**src/rtl/cpc_fifo_host_ctrl.sv**
```systemverilog
// Host-side CPC-Pi FIFO link controller: decodes Z80 I/O cycles into a data and a
// status/control port and sequences the 40105 FIFO strobes, stretching the bus with READY.
module cpc_fifo_host_ctrl #(
    parameter logic [15:0] DATA_PORT  = 16'hFD80,
    parameter logic [15:0] STAT_PORT  = 16'hFD81,
    parameter logic [15:0] ADDR_MASK  = 16'hFFFF,
    parameter int unsigned SI_CYCLES  = 2,
    parameter int unsigned SOB_CYCLES = 2,
    parameter int unsigned MR_CYCLES  = 4
) (
    input  logic        CLK,
    input  logic        RESET,
    input  logic [15:0] A,
    input  logic        IOREQ_B,
    input  logic        RD_B,
    input  logic        WR_B,
    input  logic [7:0]  D_in,
    output logic [7:0]  D_out,
    output logic        D_oe,
    input  logic        fifo_host_dir,
    input  logic        fifo_host_dor,
    output logic        host_fifo_si,
    output logic        host_fifo_sob,
    output logic        host_fifo_oeb,
    output logic        host_fifo_reset,
    output logic        READY
);

    typedef enum logic [2:0] {
        ST_IDLE,
        ST_WR_SI,
        ST_RD_DATA,
        ST_RD_SO,
        ST_RD_STAT,
        ST_MR,
        ST_WAIT_END
    } state_e;

    localparam logic [2:0] SI_LOAD  = 3'(SI_CYCLES - 1);
    localparam logic [2:0] SOB_LOAD = 3'(SOB_CYCLES - 1);
    localparam logic [2:0] MR_LOAD  = 3'(MR_CYCLES - 1);

    // Registered bus and FIFO flag inputs
    logic [15:0] a_q;
    logic        ioreq_q, rd_q, wr_q, din0_q, dir_q, dor_q;

    state_e      state_q, state_d;
    logic [2:0]  cnt_q, cnt_d;
    logic        ovf_q, ovf_d, unf_q, unf_d;
    logic        stat_rd_q, stat_rd_d;
    logic        si_q, si_d, sob_q, sob_d, oeb_q, oeb_d, mr_q, mr_d;
    logic        ready_q, ready_d, doe_q, doe_d;
    logic [7:0]  dout_q, dout_d;

    logic        hit_data, hit_stat, io_active, access, rd_act, wr_act;

    // Only bit 0 of the written byte carries meaning (master-reset request)
    logic        unused_din;
    assign unused_din = ^D_in[7:1];

    // NOTE: sequential state uses non-blocking (<=) so every flop samples pre-edge values.
    always_ff @(posedge CLK) begin
        if (RESET) begin
            a_q     <= '0;
            ioreq_q <= 1'b1;
            rd_q    <= 1'b1;
            wr_q    <= 1'b1;
            din0_q  <= 1'b0;
            dir_q   <= 1'b0;
            dor_q   <= 1'b0;
        end else begin
            a_q     <= A;
            ioreq_q <= IOREQ_B;
            rd_q    <= RD_B;
            wr_q    <= WR_B;
            din0_q  <= D_in[0];
            dir_q   <= fifo_host_dir;
            dor_q   <= fifo_host_dor;
        end
    end

    assign hit_data  = ((a_q ^ DATA_PORT) & ADDR_MASK) == 16'h0000;
    assign hit_stat  = ((a_q ^ STAT_PORT) & ADDR_MASK) == 16'h0000;
    assign rd_act    = !rd_q;
    assign wr_act    = !wr_q;
    assign io_active = !ioreq_q && (rd_act || wr_act);
    assign access    = io_active && (hit_data || hit_stat);

    // NOTE: every always_comb output gets a default first, so no path can infer a latch.
    always_comb begin
        state_d   = state_q;
        cnt_d     = cnt_q;
        ovf_d     = ovf_q;
        unf_d     = unf_q;
        stat_rd_d = stat_rd_q;
        si_d      = 1'b0;
        sob_d     = 1'b1;
        oeb_d     = 1'b1;
        mr_d      = 1'b0;
        ready_d   = 1'b1;
        doe_d     = 1'b0;
        dout_d    = dout_q;

        case (state_q)
            ST_IDLE: begin
                if (access) begin
                    if (hit_data && wr_act) begin
                        if (dir_q) begin
                            state_d = ST_WR_SI;
                            cnt_d   = SI_LOAD;
                            si_d    = 1'b1;
                            ready_d = 1'b0;
                        end else begin
                            ovf_d   = 1'b1;
                            state_d = ST_WAIT_END;
                        end
                    end else if (hit_data) begin
                        if (dor_q) begin
                            state_d = ST_RD_DATA;
                            oeb_d   = 1'b0;
                        end else begin
                            // Empty FIFO: answer 0xFF ourselves instead of enabling it
                            state_d   = ST_RD_STAT;
                            doe_d     = 1'b1;
                            dout_d    = 8'hFF;
                            unf_d     = 1'b1;
                            stat_rd_d = 1'b0;
                        end
                    end else if (rd_act) begin
                        state_d   = ST_RD_STAT;
                        doe_d     = 1'b1;
                        dout_d    = {ovf_q, unf_q, 4'b0000, dir_q, dor_q};
                        stat_rd_d = 1'b1;
                    end else if (din0_q) begin
                        state_d = ST_MR;
                        cnt_d   = MR_LOAD;
                        mr_d    = 1'b1;
                        ready_d = 1'b0;
                        ovf_d   = 1'b0;
                        unf_d   = 1'b0;
                    end else begin
                        state_d = ST_WAIT_END;
                    end
                end
            end

            ST_WR_SI: begin
                if (cnt_q == 3'd0) begin
                    state_d = ST_WAIT_END;
                end else begin
                    cnt_d   = cnt_q - 3'd1;
                    si_d    = 1'b1;
                    ready_d = 1'b0;
                end
            end

            ST_RD_DATA: begin
                if (!rd_act) begin
                    state_d = ST_RD_SO;
                    cnt_d   = SOB_LOAD;
                    sob_d   = 1'b0;
                end else begin
                    oeb_d = 1'b0;
                end
            end

            // A new access arriving here is held off until IDLE can accept it
            ST_RD_SO: begin
                ready_d = !access;
                if (cnt_q == 3'd0) begin
                    state_d = ST_IDLE;
                end else begin
                    cnt_d = cnt_q - 3'd1;
                    sob_d = 1'b0;
                end
            end

            ST_RD_STAT: begin
                if (!rd_act) begin
                    state_d = ST_IDLE;
                    if (stat_rd_q) begin
                        ovf_d = 1'b0;
                        unf_d = 1'b0;
                    end
                end else begin
                    doe_d = 1'b1;
                end
            end

            ST_MR: begin
                if (cnt_q == 3'd0) begin
                    state_d = ST_WAIT_END;
                end else begin
                    cnt_d   = cnt_q - 3'd1;
                    mr_d    = 1'b1;
                    ready_d = !access;
                end
            end

            ST_WAIT_END: begin
                if (ioreq_q) state_d = ST_IDLE;
            end

            default: state_d = ST_IDLE;
        endcase
    end

    always_ff @(posedge CLK) begin
        if (RESET) begin
            state_q   <= ST_IDLE;
            cnt_q     <= '0;
            ovf_q     <= 1'b0;
            unf_q     <= 1'b0;
            stat_rd_q <= 1'b0;
            si_q      <= 1'b0;
            sob_q     <= 1'b1;
            oeb_q     <= 1'b1;
            mr_q      <= 1'b1;
            ready_q   <= 1'b1;
            doe_q     <= 1'b0;
            dout_q    <= 8'h00;
        end else begin
            state_q   <= state_d;
            cnt_q     <= cnt_d;
            ovf_q     <= ovf_d;
            unf_q     <= unf_d;
            stat_rd_q <= stat_rd_d;
            si_q      <= si_d;
            sob_q     <= sob_d;
            oeb_q     <= oeb_d;
            mr_q      <= mr_d;
            ready_q   <= ready_d;
            doe_q     <= doe_d;
            dout_q    <= dout_d;
        end
    end

    assign host_fifo_si    = si_q;
    assign host_fifo_sob   = sob_q;
    assign host_fifo_oeb   = oeb_q;
    assign host_fifo_reset = mr_q;
    assign READY           = ready_q;
    assign D_oe            = doe_q;
    assign D_out           = dout_q;

endmodule
```
**config.mk**
```make
export PLATFORM = ihp-sg13g2
export DESIGN_NAME = cpc_fifo_host_ctrl
export DESIGN_NICKNAME = d
export VERILOG_FILES = /design/src/rtl/cpc_fifo_host_ctrl.sv
export SDC_FILE = /design/constraint.sdc
export NUM_CORES = 1
export LEC_CHECK = 0
export CAP_MARGIN = 30
export CORE_MARGIN = 20
export CORE_UTILIZATION = 60
export DETAILED_ROUTE_END_ITERATION = 16
export DONT_BUFFER_PORTS = 1
export PLACE_DENSITY = 0.83
export SYNTH_ARGS = -nofsm -noshare
export SYNTH_HDL_FRONTEND = slang
export SYNTH_SLANG_ARGS = --single-unit
```
**constraint.sdc**
```tcl
create_clock -name CLK -period 4.05 [get_ports CLK]
set_clock_uncertainty 0.05 [all_clocks]
set_input_delay 0.405 -clock CLK [delete_from_list [all_inputs] [get_ports CLK]]
set_output_delay 0.405 -clock CLK [all_outputs]
set_load 0.005 [all_outputs]
```
==> flow_summary.json, run 1 <==
{
  "crit_chain": "or2_1 -> nor4_2 -> buf_1 -> nand4_1 -> a21o_1 -> a21o_1 -> a221oi_1",
  "tapCellCount": 0,
  "dp.cells": 247,
  "yosysTopAreaCell": "dfrbpq_1",
  "setup_violations": 0,
  "cts_tree": "done",
  "max_stage_delay_ns": 0.34,
  "worst_path_max_delay_cell": "nand4_1",
  "yosys_warnings": 1,
  "hold_class": "in -> reg",
  "ys_types": 28,
  "seq_area_frac_synth_pct": 56.4,
  "start_kind": "flop",
  "cts.path.max_buffers": 2,
  "min_path_cells": 1,
  "synth-seq-cells": 42,
  "ir_worst_vdd_v": 0.00235,
  "grt-ovfl-total": 0,
  "seqCellArea_um2": 2060,
  "grt_pass1_vias": 1461,
  "startpoint": "a_q[1]",
  "final_max_slew_viol_count": 0,
  "cap_violations": 0,
  "arrival_ns": 1.67,
  "die_x_um": 118,
  "cts_resized": 0,
  "yosysTopAreaCellShare_pct": 56.4,
  "drv_fanout": 0,
  "fin_util_pct": 72.5,
  "start_util_pct": 65.3,
  "wl_um": 5220,
  "antenna_found_initial": 0,
  "htree_levels": 3,
  "postCtsHoldBufs": 0,
  "cpMostUsedCell": "a21o_1",
  "fin_nets": 289,
  "synth.area.top_cells": "dfrbpq_1, nor2b_1, a21oi_1",
  "worstMarginPinSlew_ns": 0.350,
  "die_area_um2": 13900,
  "avgSynthCellArea_um2": 17.0,
  "root_buffer": "buf_4",
  "grt_pass1_wl_um": 8420,
  "wl_per_cell_um": 19.9,
  "crit_type": "reg -> reg",
  "rows": 19,
  "power.density_nw_per_um2": 236,
  "cp_max_fo": 8,
  "io_buffers": 0,
  "timing.final.crit_share_pct": 40.4,
  "fin_crit_ns": 1.63,
  "cp-end-kind": "flop",
  "syn-cell-area_um2": 3650,
  "maxSlewHeadroom_pct": 86.0,
  "grt_max_degree": 42,
  "hpwl_um": 3990,
  "detail-route-antenna-nets": 0,
  "gp_congestion": 0.505,
  "setup-tns-final_ns": 0,
  "rsz0062_at_grt": "no",
  "io_pins": 45,
  "clk_latency_ns": 0.22,
  "drive_above_1_share_pct": 4.96,
  "drcViolationCount": 0,
  "first_iter_violations": 85,
  "status": "complete, no violations",
  "clock_sinks": 42,
  "area_delta_synth_final_pct": 11.0,
  "multi_input_area_um2": 1400,
  "numCtsBuffers": 9,
  "ff2ff_path_depth": 7,
  "core-area_um2": 5580,
  "crit_required_ns": 4.09,
  "hp-start": "RESET",
  "fin_cells": 262,
  "p_leak_nw": 113,
  "num_vias": 1453,
  "antenna_cells": 0,
  "reg2reg_from": "a_q[1]",
  "fill_cells": 256,
  "die_y_um": 118,
  "syn_inst": 214,
  "vias_per_cell": 5.55,
  "hold_violations": 0,
  "post-cts-setup-buffer-count": 0,
  "first_pass_iters": 4,
  "fmax_mhz": 612,
  "grt_usage_pct": 5.43,
  "clk_pin_slew_worst_paths_ns": 0.04
}
Yosys cell counts, drive strengths merged:
master	instances
nand4	4
nand2	11
or4	3
o21ai	9
and2	3
nand3b	1
nor3	6
nand2b	9
xnor2	1
and3	3
tiehi	1
nor4	3
dfrbpq	42
nand3	5
nor2b	22
inv	18
nor2	17
buf	12
a21o	4
and4	2
a21oi	17
or2	9
mux2	2
a221oi	10
per-layer routing:
metal	vias up	global-route usage, %	wire length, µm
Metal1	808	-	-
Metal2	611	14.1	2780
Metal3	31	8.34	2300
Metal4	3	0	116
Metal5	-	0	19
cell usage in the layout, fill, tap and decap left out:
master,synthesis,final
nor2b_1,22,22
nor2_1,16,16
a21o_1,4,4
a21oi_1,17,17
dfrbpq_1,42,42
mux2_1,2,2
nor4_2,1,1
tiehi,1,42
nand2b_1,8,8
or2_1,8,8
nand2_1,11,11
buf_1,12,4
and2_1,3,3
or4_1,3,3
o21ai_1,9,9
nor2_2,1,1
nand3b_1,1,1
nor4_1,2,2
a221oi_1,10,10
nor3_1,6,6
and4_1,2,2
or2_2,1,1
and3_1,3,3
inv_1,18,24
nand2b_2,1,1
xnor2_1,1,1
buf_4,0,9
nand3_1,5,5
nand4_1,4,4
cell families (layout without fill, tap and decap cells):
kind of cell | after synthesis | in the layout | share of synthesized area [%]
simple gates | 98 | 98 | 25.1
mux | 2 | 2 | 0.995
xor+xnor | 1 | 1 | 0.398
other cells | 1 | 42 | 0.199
flops | 42 | 42 | 56.4
buf+inv | 30 | 37 | 5.07
compound gates | 40 | 40 | 11.8
flip-flops by register name (all words and copies together) (netlist names), 3 cells and up:
register and cells:
D_out 5, a_q 16, cnt_q 3, state_q 3
path summary, 6_finish.rpt:
path / end / slack, ns
setup / recovery: cnt_q[0] / 2.42
hold / removal: a_q[2] / 0.19
setup reg to reg: cnt_q[0] / 2.42
hold reg to reg: cnt_q[2] / 0.22
power breakdown:
part	internal, mW	total [mW]	switching (mW)
combinational	0.0668	0.169	0.102
clock	0.0859	0.174	0.0880
sequential	0.597	0.614	0.0168
total	0.750	0.957	0.207
through the flow:
stage	instance area [µm²]	power, mW	hold slack (ns)	worst slack (ns)
after CTS	4050	0.961	0.191	2.42
final	4050	0.957	0.185	2.42
after floorplan	3940	0.755	0.205	2.56
after global placement	3890	0.784	0.215	2.44
after global routing	4050	0.996	0.177	2.28
after detailed placement	3890	0.786	0.217	2.44
final cells by class:
| cell class | instances | share of cell area (%) |
|---|---|---|
| multi-input cells | 141 | 34.5 |
| clock buffers | 9 | 3.23 |
| inverters | 18 | 2.42 |
| repair buffers | 4 | 0.717 |
| clock inverters | 6 | 0.806 |
| tie cells | 42 | 7.53 |
| flip-flops and latches | 42 | 50.8 |
worst max-delay path, delay by kind of cell (launching register included):
family,cells,cell delay [ns]
AND/OR/NAND/NOR,3,0.60
AO/OA/AOI/OAI,3,0.50
buffers and inverters,1,0.18
flip-flops,1,0.17
No activity file was read; power rests on OpenSTA's default activity.
==> inputs of run 2 (changes only) <==
clock period = 1.61 ns   (was 4.05 ns; I/O delays follow)
==> flow_summary.json, run 2 (synthesized netlist as in run 1, its figures left out) <==
{
  "die_x_um": 118,
  "setup-tns-final_ns": 0,
  "crit_required_ns": 1.64,
  "final_max_slew_viol_count": 0,
  "r2r_slack_ns": 0.12,
  "crit_chain": "or2_1 -> nor4_2 -> and4_1 -> mux2_1 -> nand2b_2 -> a221oi_1",
  "setup_violations": 0,
  "switchingPower_mw": 0.548,
  "hold_violations": 0,
  "power.density_nw_per_um2": 540,
  "cp-end-kind": "flop",
  "maxSlewHeadroom_pct": 88.1,
  "path_delay_family": "simple AND/OR/NAND/NOR gates",
  "rows": 19,
  "grt-ovfl-total": 0,
  "clkPwrFrac_pct": 18.0,
  "antenna_cells": 0,
  "first_iter_violations": 108,
  "hold_class": "reg -> reg",
  "timing.final.crit_share_pct": 92.5,
  "area_delta_synth_final_pct": 25.8,
  "fin_util_pct": 82.2,
  "grt_pass1_vias": 1593,
  "design_area_um2": 4590,
  "htree_levels": 3,
  "io_pins": 45,
  "wl_metal3_um": 2950,
  "cts.path.max_buffers": 2,
  "tapCellCount": 0,
  "cp_max_fo": 6,
  "wl_metal4_um": 184,
  "drv_fanout": 0,
  "io_buffers": 0,
  "fmax_mhz": 672,
  "grt_max_degree": 31,
  "detail-route-antenna-nets": 0,
  "power_frac_seq_pct": 62.5,
  "fin_crit_ns": 1.49,
  "cts_tree": "done",
  "first_pass_iters": 4,
  "vias_per_cell": 5.45,
  "worstPathBufferInverterCount": 0,
  "wl_per_cell_um": 21.3,
  "grt_pass1_wl_um": 9580,
  "arrival_ns": 1.52,
  "status": "complete, no violations",
  "wl_metal2_um": 3260,
  "pwr-share-comb_pct": 19.5,
  "most-common-layout-cells": "dfrbpq_1, tiehi, dlygate4sd3_1",
  "p_leak_nw": 96.0,
  "drive_above_1_share_pct": 4.33,
  "num_vias": 1636,
  "clock_sinks": 42,
  "start_kind": "flop",
  "switching_share_pct": 22.1,
  "die_area_um2": 13900,
  "numCtsBuffers": 9,
  "cap_violations": 0,
  "rsz0062_at_grt": "no",
  "regMostFlops": "a_q",
  "core-area_um2": 5580,
  "clk_latency_ns": 0.23,
  "hpwl_um": 4020,
  "worstMarginPinSlew_ns": 0.298,
  "largest_register_ffs": 16,
  "drcViolationCount": 0,
  "wl_um": 6400,
  "max_stage_delay_ns": 0.28,
  "die_y_um": 118,
  "antenna_found_initial": 0,
  "clk_pin_slew_worst_paths_ns": 0.04,
  "ir_worst_vdd_v": 0.00524,
  "placed_area_um2": 3920,
  "grt_usage_pct": 6.28,
  "start_util_pct": 65.3,
  "gp_congestion": 0.508,
  "cts_resized": 0,
  "fin_nets": 327,
  "root_buffer": "buf_4",
  "intPower_mw": 1.93,
  "worst_path_max_delay_cell": "and4_1",
  "crit_type": "reg -> reg"
}
run 2: final timing paths:
| check | cells past startpoint | to | startpoint |
|---|---|---|---|
| setup / recovery | 6 | D_out[6] | a_q[1] |
| hold / removal | 2 | cnt_q[2] | cnt_q[2] |
| hold reg to reg | 2 | cnt_q[2] | cnt_q[2] |
| setup reg to reg | 6 | D_out[6] | a_q[1] |
run 2: timing repair:
action                    CTS  global route
hold endpoints to repair   32             3
setup buffers               0             0
hold buffers               25             4
run 2: tightest hold or removal path, cell delays in order (launching register included):
cell	delay [ns]
dfrbpq_1	0.18
nand2b_1	0.05
a21oi_1	0.03
run 2: per-stage QoR:
stage	total power [mW]	std cells	worst slack (ns)	hold slack, ns
6_report	2.48	300	0.121	0.240
3_5_place_dp	1.98	251	0.133	0.181
4_1_cts	2.47	291	0.111	0.00209
5_1_grt	2.58	300	0.0282	0.255
2_1_floorplan	1.90	255	0.118	0.201
3_3_place_gp	1.98	251	0.186	0.182
run 2: power groups by stage:
stage | Sequential [mW] | Combinational, mW | Clock, mW
2_1_floorplan | 1.55 | 0.355 | 0
3_3_place_gp | 1.56 | 0.417 | 0
3_5_place_dp | 1.57 | 0.416 | 0
4_1_cts | 1.55 | 0.463 | 0.463
5_1_grt | 1.55 | 0.526 | 0.496
6_report | 1.55 | 0.483 | 0.447
run 2: metal layers:
layer   global-route usage [%]  vias up  share of wire (%)
Metal5                       0        -                  0
Metal4                       0        0                2.9
Metal3                    10.2       37                 46
Metal2                    15.6      719                 51
Metal1                       -      880                  -
run 2: layout make-up:
type,count,area [µm²]
tie,42,305
inverter,18,98.0
fill,195,996
sequential,42,2060
multi-input combinational,141,1400
clock inverter,6,32.7
clock buffer,9,131
timing repair buffer,42,568
==> inputs of run 3 (changes only) <==
ABC_AREA = 1   (was default)
CTS_BUF_LIST = sg13g2_buf_4   (was default)
PLACE_DENSITY = 0.82   (was 0.83)
==> flow_summary.json, run 3 <==
{
  "vias_per_cell": 4.97,
  "root_buffer": "buf_4",
  "ir_worst_vdd_v": 0.00559,
  "antenna_cells": 0,
  "cp-end-kind": "flop",
  "tapCellCount": 0,
  "final_max_slew_viol_count": 0,
  "p_leak_nw": 113,
  "grt-ovfl-total": 0,
  "numCtsBuffers": 9,
  "hold_class": "in -> reg",
  "fmax_mhz": 690,
  "dp.cells": 289,
  "power.density_nw_per_um2": 557,
  "path_delay_family": "buffers and inverters",
  "clk_pin_slew_worst_paths_ns": 0.04,
  "setup_violations": 0,
  "yosys_warnings": 1,
  "synth-simple-area-share_pct": 32.2,
  "switching_share_pct": 23.1,
  "max_stage_delay_ns": 0.38,
  "crit_required_ns": 1.67,
  "worstPathBufferInverterCount": 5,
  "die_area_um2": 14100,
  "whs_ns": 0.0730,
  "cp_max_fo": 8,
  "clkPwrFrac_pct": 17.4,
  "cap_violations": 0,
  "drcViolationCount": 0,
  "post-cts-setup-buffer-count": 0,
  "synthFlopType": "dfrbpq_1",
  "startpoint": "RESET",
  "regMostFlops": "a_q",
  "synth_comb_area_leader": "simple AND/OR/NAND/NOR gates",
  "reg2reg_from": "state_q[2]",
  "die_y_um": 119,
  "fin_crit_ns": 1.45,
  "synth_compound_area_share_pct": 6.21,
  "io_pins": 45,
  "num_vias": 1646,
  "cts.path.max_buffers": 2,
  "crit_type": "in -> reg",
  "rsz0062_at_grt": "no",
  "area_delta_synth_final_pct": 22.4,
  "cpMostUsedCell": "buf_1",
  "avgSynthCellArea_um2": 14.8,
  "seq_area_frac_synth_pct": 55.0,
  "fin_nets": 358,
  "cts_tree": "done",
  "gp_congestion": 0.508,
  "status": "complete, no violations",
  "first_iter_violations": 84,
  "yosys.cell_count.top_type": "dfrbpq_1",
  "wl_um": 6130,
  "hp-start": "RESET",
  "synth-seq-cells": 42,
  "hold_violations": 0,
  "synth_xor_area_share_pct": 0.388,
  "wl_per_cell_um": 18.5,
  "antenna_found_initial": 0,
  "pwr-share-comb_pct": 20.4,
  "detail-route-antenna-nets": 0,
  "drive_above_1_share_pct": 5.74,
  "grt_max_degree": 27,
  "grt_usage_pct": 6.17,
  "htree_levels": 3,
  "clk_latency_ns": 0.23,
  "most-common-layout-cells": "dfrbpq_1, tiehi, nor2_1",
  "clock_sinks": 42,
  "maxSlewHeadroom_pct": 91.0,
  "synthMuxAreaShare_pct": 0,
  "fin_cells": 331,
  "worst_path_max_delay_cell": "dlygate4sd3_1",
  "grt_pass1_vias": 1621,
  "io_buffers": 0,
  "first_pass_iters": 4,
  "intPower_mw": 1.96,
  "hpwl_um": 4230,
  "syn_inst": 252,
  "synthTopCellsByCount": "dfrbpq_1, nor2_1, nand2_1",
  "fill_cells": 246,
  "start_util_pct": 62.8,
  "power_frac_seq_pct": 62.2,
  "rows": 20,
  "yosysTopAreaCellShare_pct": 55.0,
  "core-area_um2": 5950,
  "switchingPower_mw": 0.590,
  "r2r_slack_ns": 0.18,
  "crit_chain": "dlygate4sd3_1 -> buf_1 -> buf_1 -> buf_1 -> nor2b_1 -> dlygate4sd3_1",
  "grt_pass1_wl_um": 9500,
  "start_kind": "input port",
  "setup-tns-final_ns": 0,
  "ys_types": 21,
  "syn-cell-area_um2": 3740,
  "worstMarginPinSlew_ns": 0.225,
  "largest_register_ffs": 16,
  "yosysTopAreaCell": "dfrbpq_1",
  "arrival_ns": 1.51,
  "synth.area.top_cells": "dfrbpq_1, nor2_1, nand2_1",
  "die_x_um": 119,
  "timing.final.crit_share_pct": 90.1,
  "drv_fanout": 0
}
run 3: area by class of cell:
cell class / count / area [µm²] / share of cell area, %
clock buffer: 9 / 131 / 2.86
clock inverter: 6 / 32.7 / 0.714
inverter: 31 / 172 / 3.77
multi-input combinational: 171 / 1450 / 31.7
sequential: 42 / 2060 / 45.0
tie: 42 / 305 / 6.66
timing repair buffer: 30 / 426 / 9.32
run 3: power by group through the flow:
stage | combinational (mW) | clock (mW) | sequential [mW]
after floorplan | 0.391 | 0 | 1.59
after global placement | 0.461 | 0 | 1.60
after detailed placement | 0.467 | 0 | 1.60
after CTS | 0.507 | 0.460 | 1.58
after global routing | 0.572 | 0.489 | 1.59
final | 0.519 | 0.444 | 1.58
run 3: layer usage:
metal / track usage (%) / vias to the layer above / routed length, µm
Metal3: 8.75 / 47 / 2510
Metal2: 16.9 / 662 / 3370
Metal4: 0.171 / 0 / 251
Metal1: - / 937 / -
Metal5: 0 / - / 0
run 3: path summary, 6_finish.rpt:
path | end | depth (start not counted)
hold / removal | D_out[5] | 3
setup reg to reg | cnt_q[1] | 9
setup / recovery | dor_q | 6
hold reg to reg | unf_q | 2
run 3: metrics by stage:
stage / utilization [%] / instance area, µm² / total power [mW] / setup slack (ns)
floorplan: - / 4040 / 1.98 / 0.401
global placement: 67.3 / 4010 / 2.06 / 0.241
detailed placement: 67.3 / 4010 / 2.07 / 0.216
CTS: 76.4 / 4550 / 2.55 / 0.200
global route: 76.9 / 4570 / 2.65 / 0.0213
finish: 76.9 / 4570 / 2.55 / 0.160
run 3: logic make-up after synthesis:
family,Yosys count
buf+inv,38
xor+xnor,1
compound gates,25
simple gates,145
other cells,1
flops,42
run 3: repair_timing:
| item | 4_1_cts | 5_1_grt |
|---|---|---|
| endpoints found under the hold margin | 29 | 0 |
| hold buffers | 23 | 0 |
| gates resized for setup | 0 | 0 |
| endpoints found under the setup margin | 0 | 0 |
run 3: worst register-to-register path, delay by kind of cell (launching register included):
kind	cells	stage delay, ns
buffers and inverters	2	0.17
and+or+nand+nor	7	0.86
DFF	1	0.23
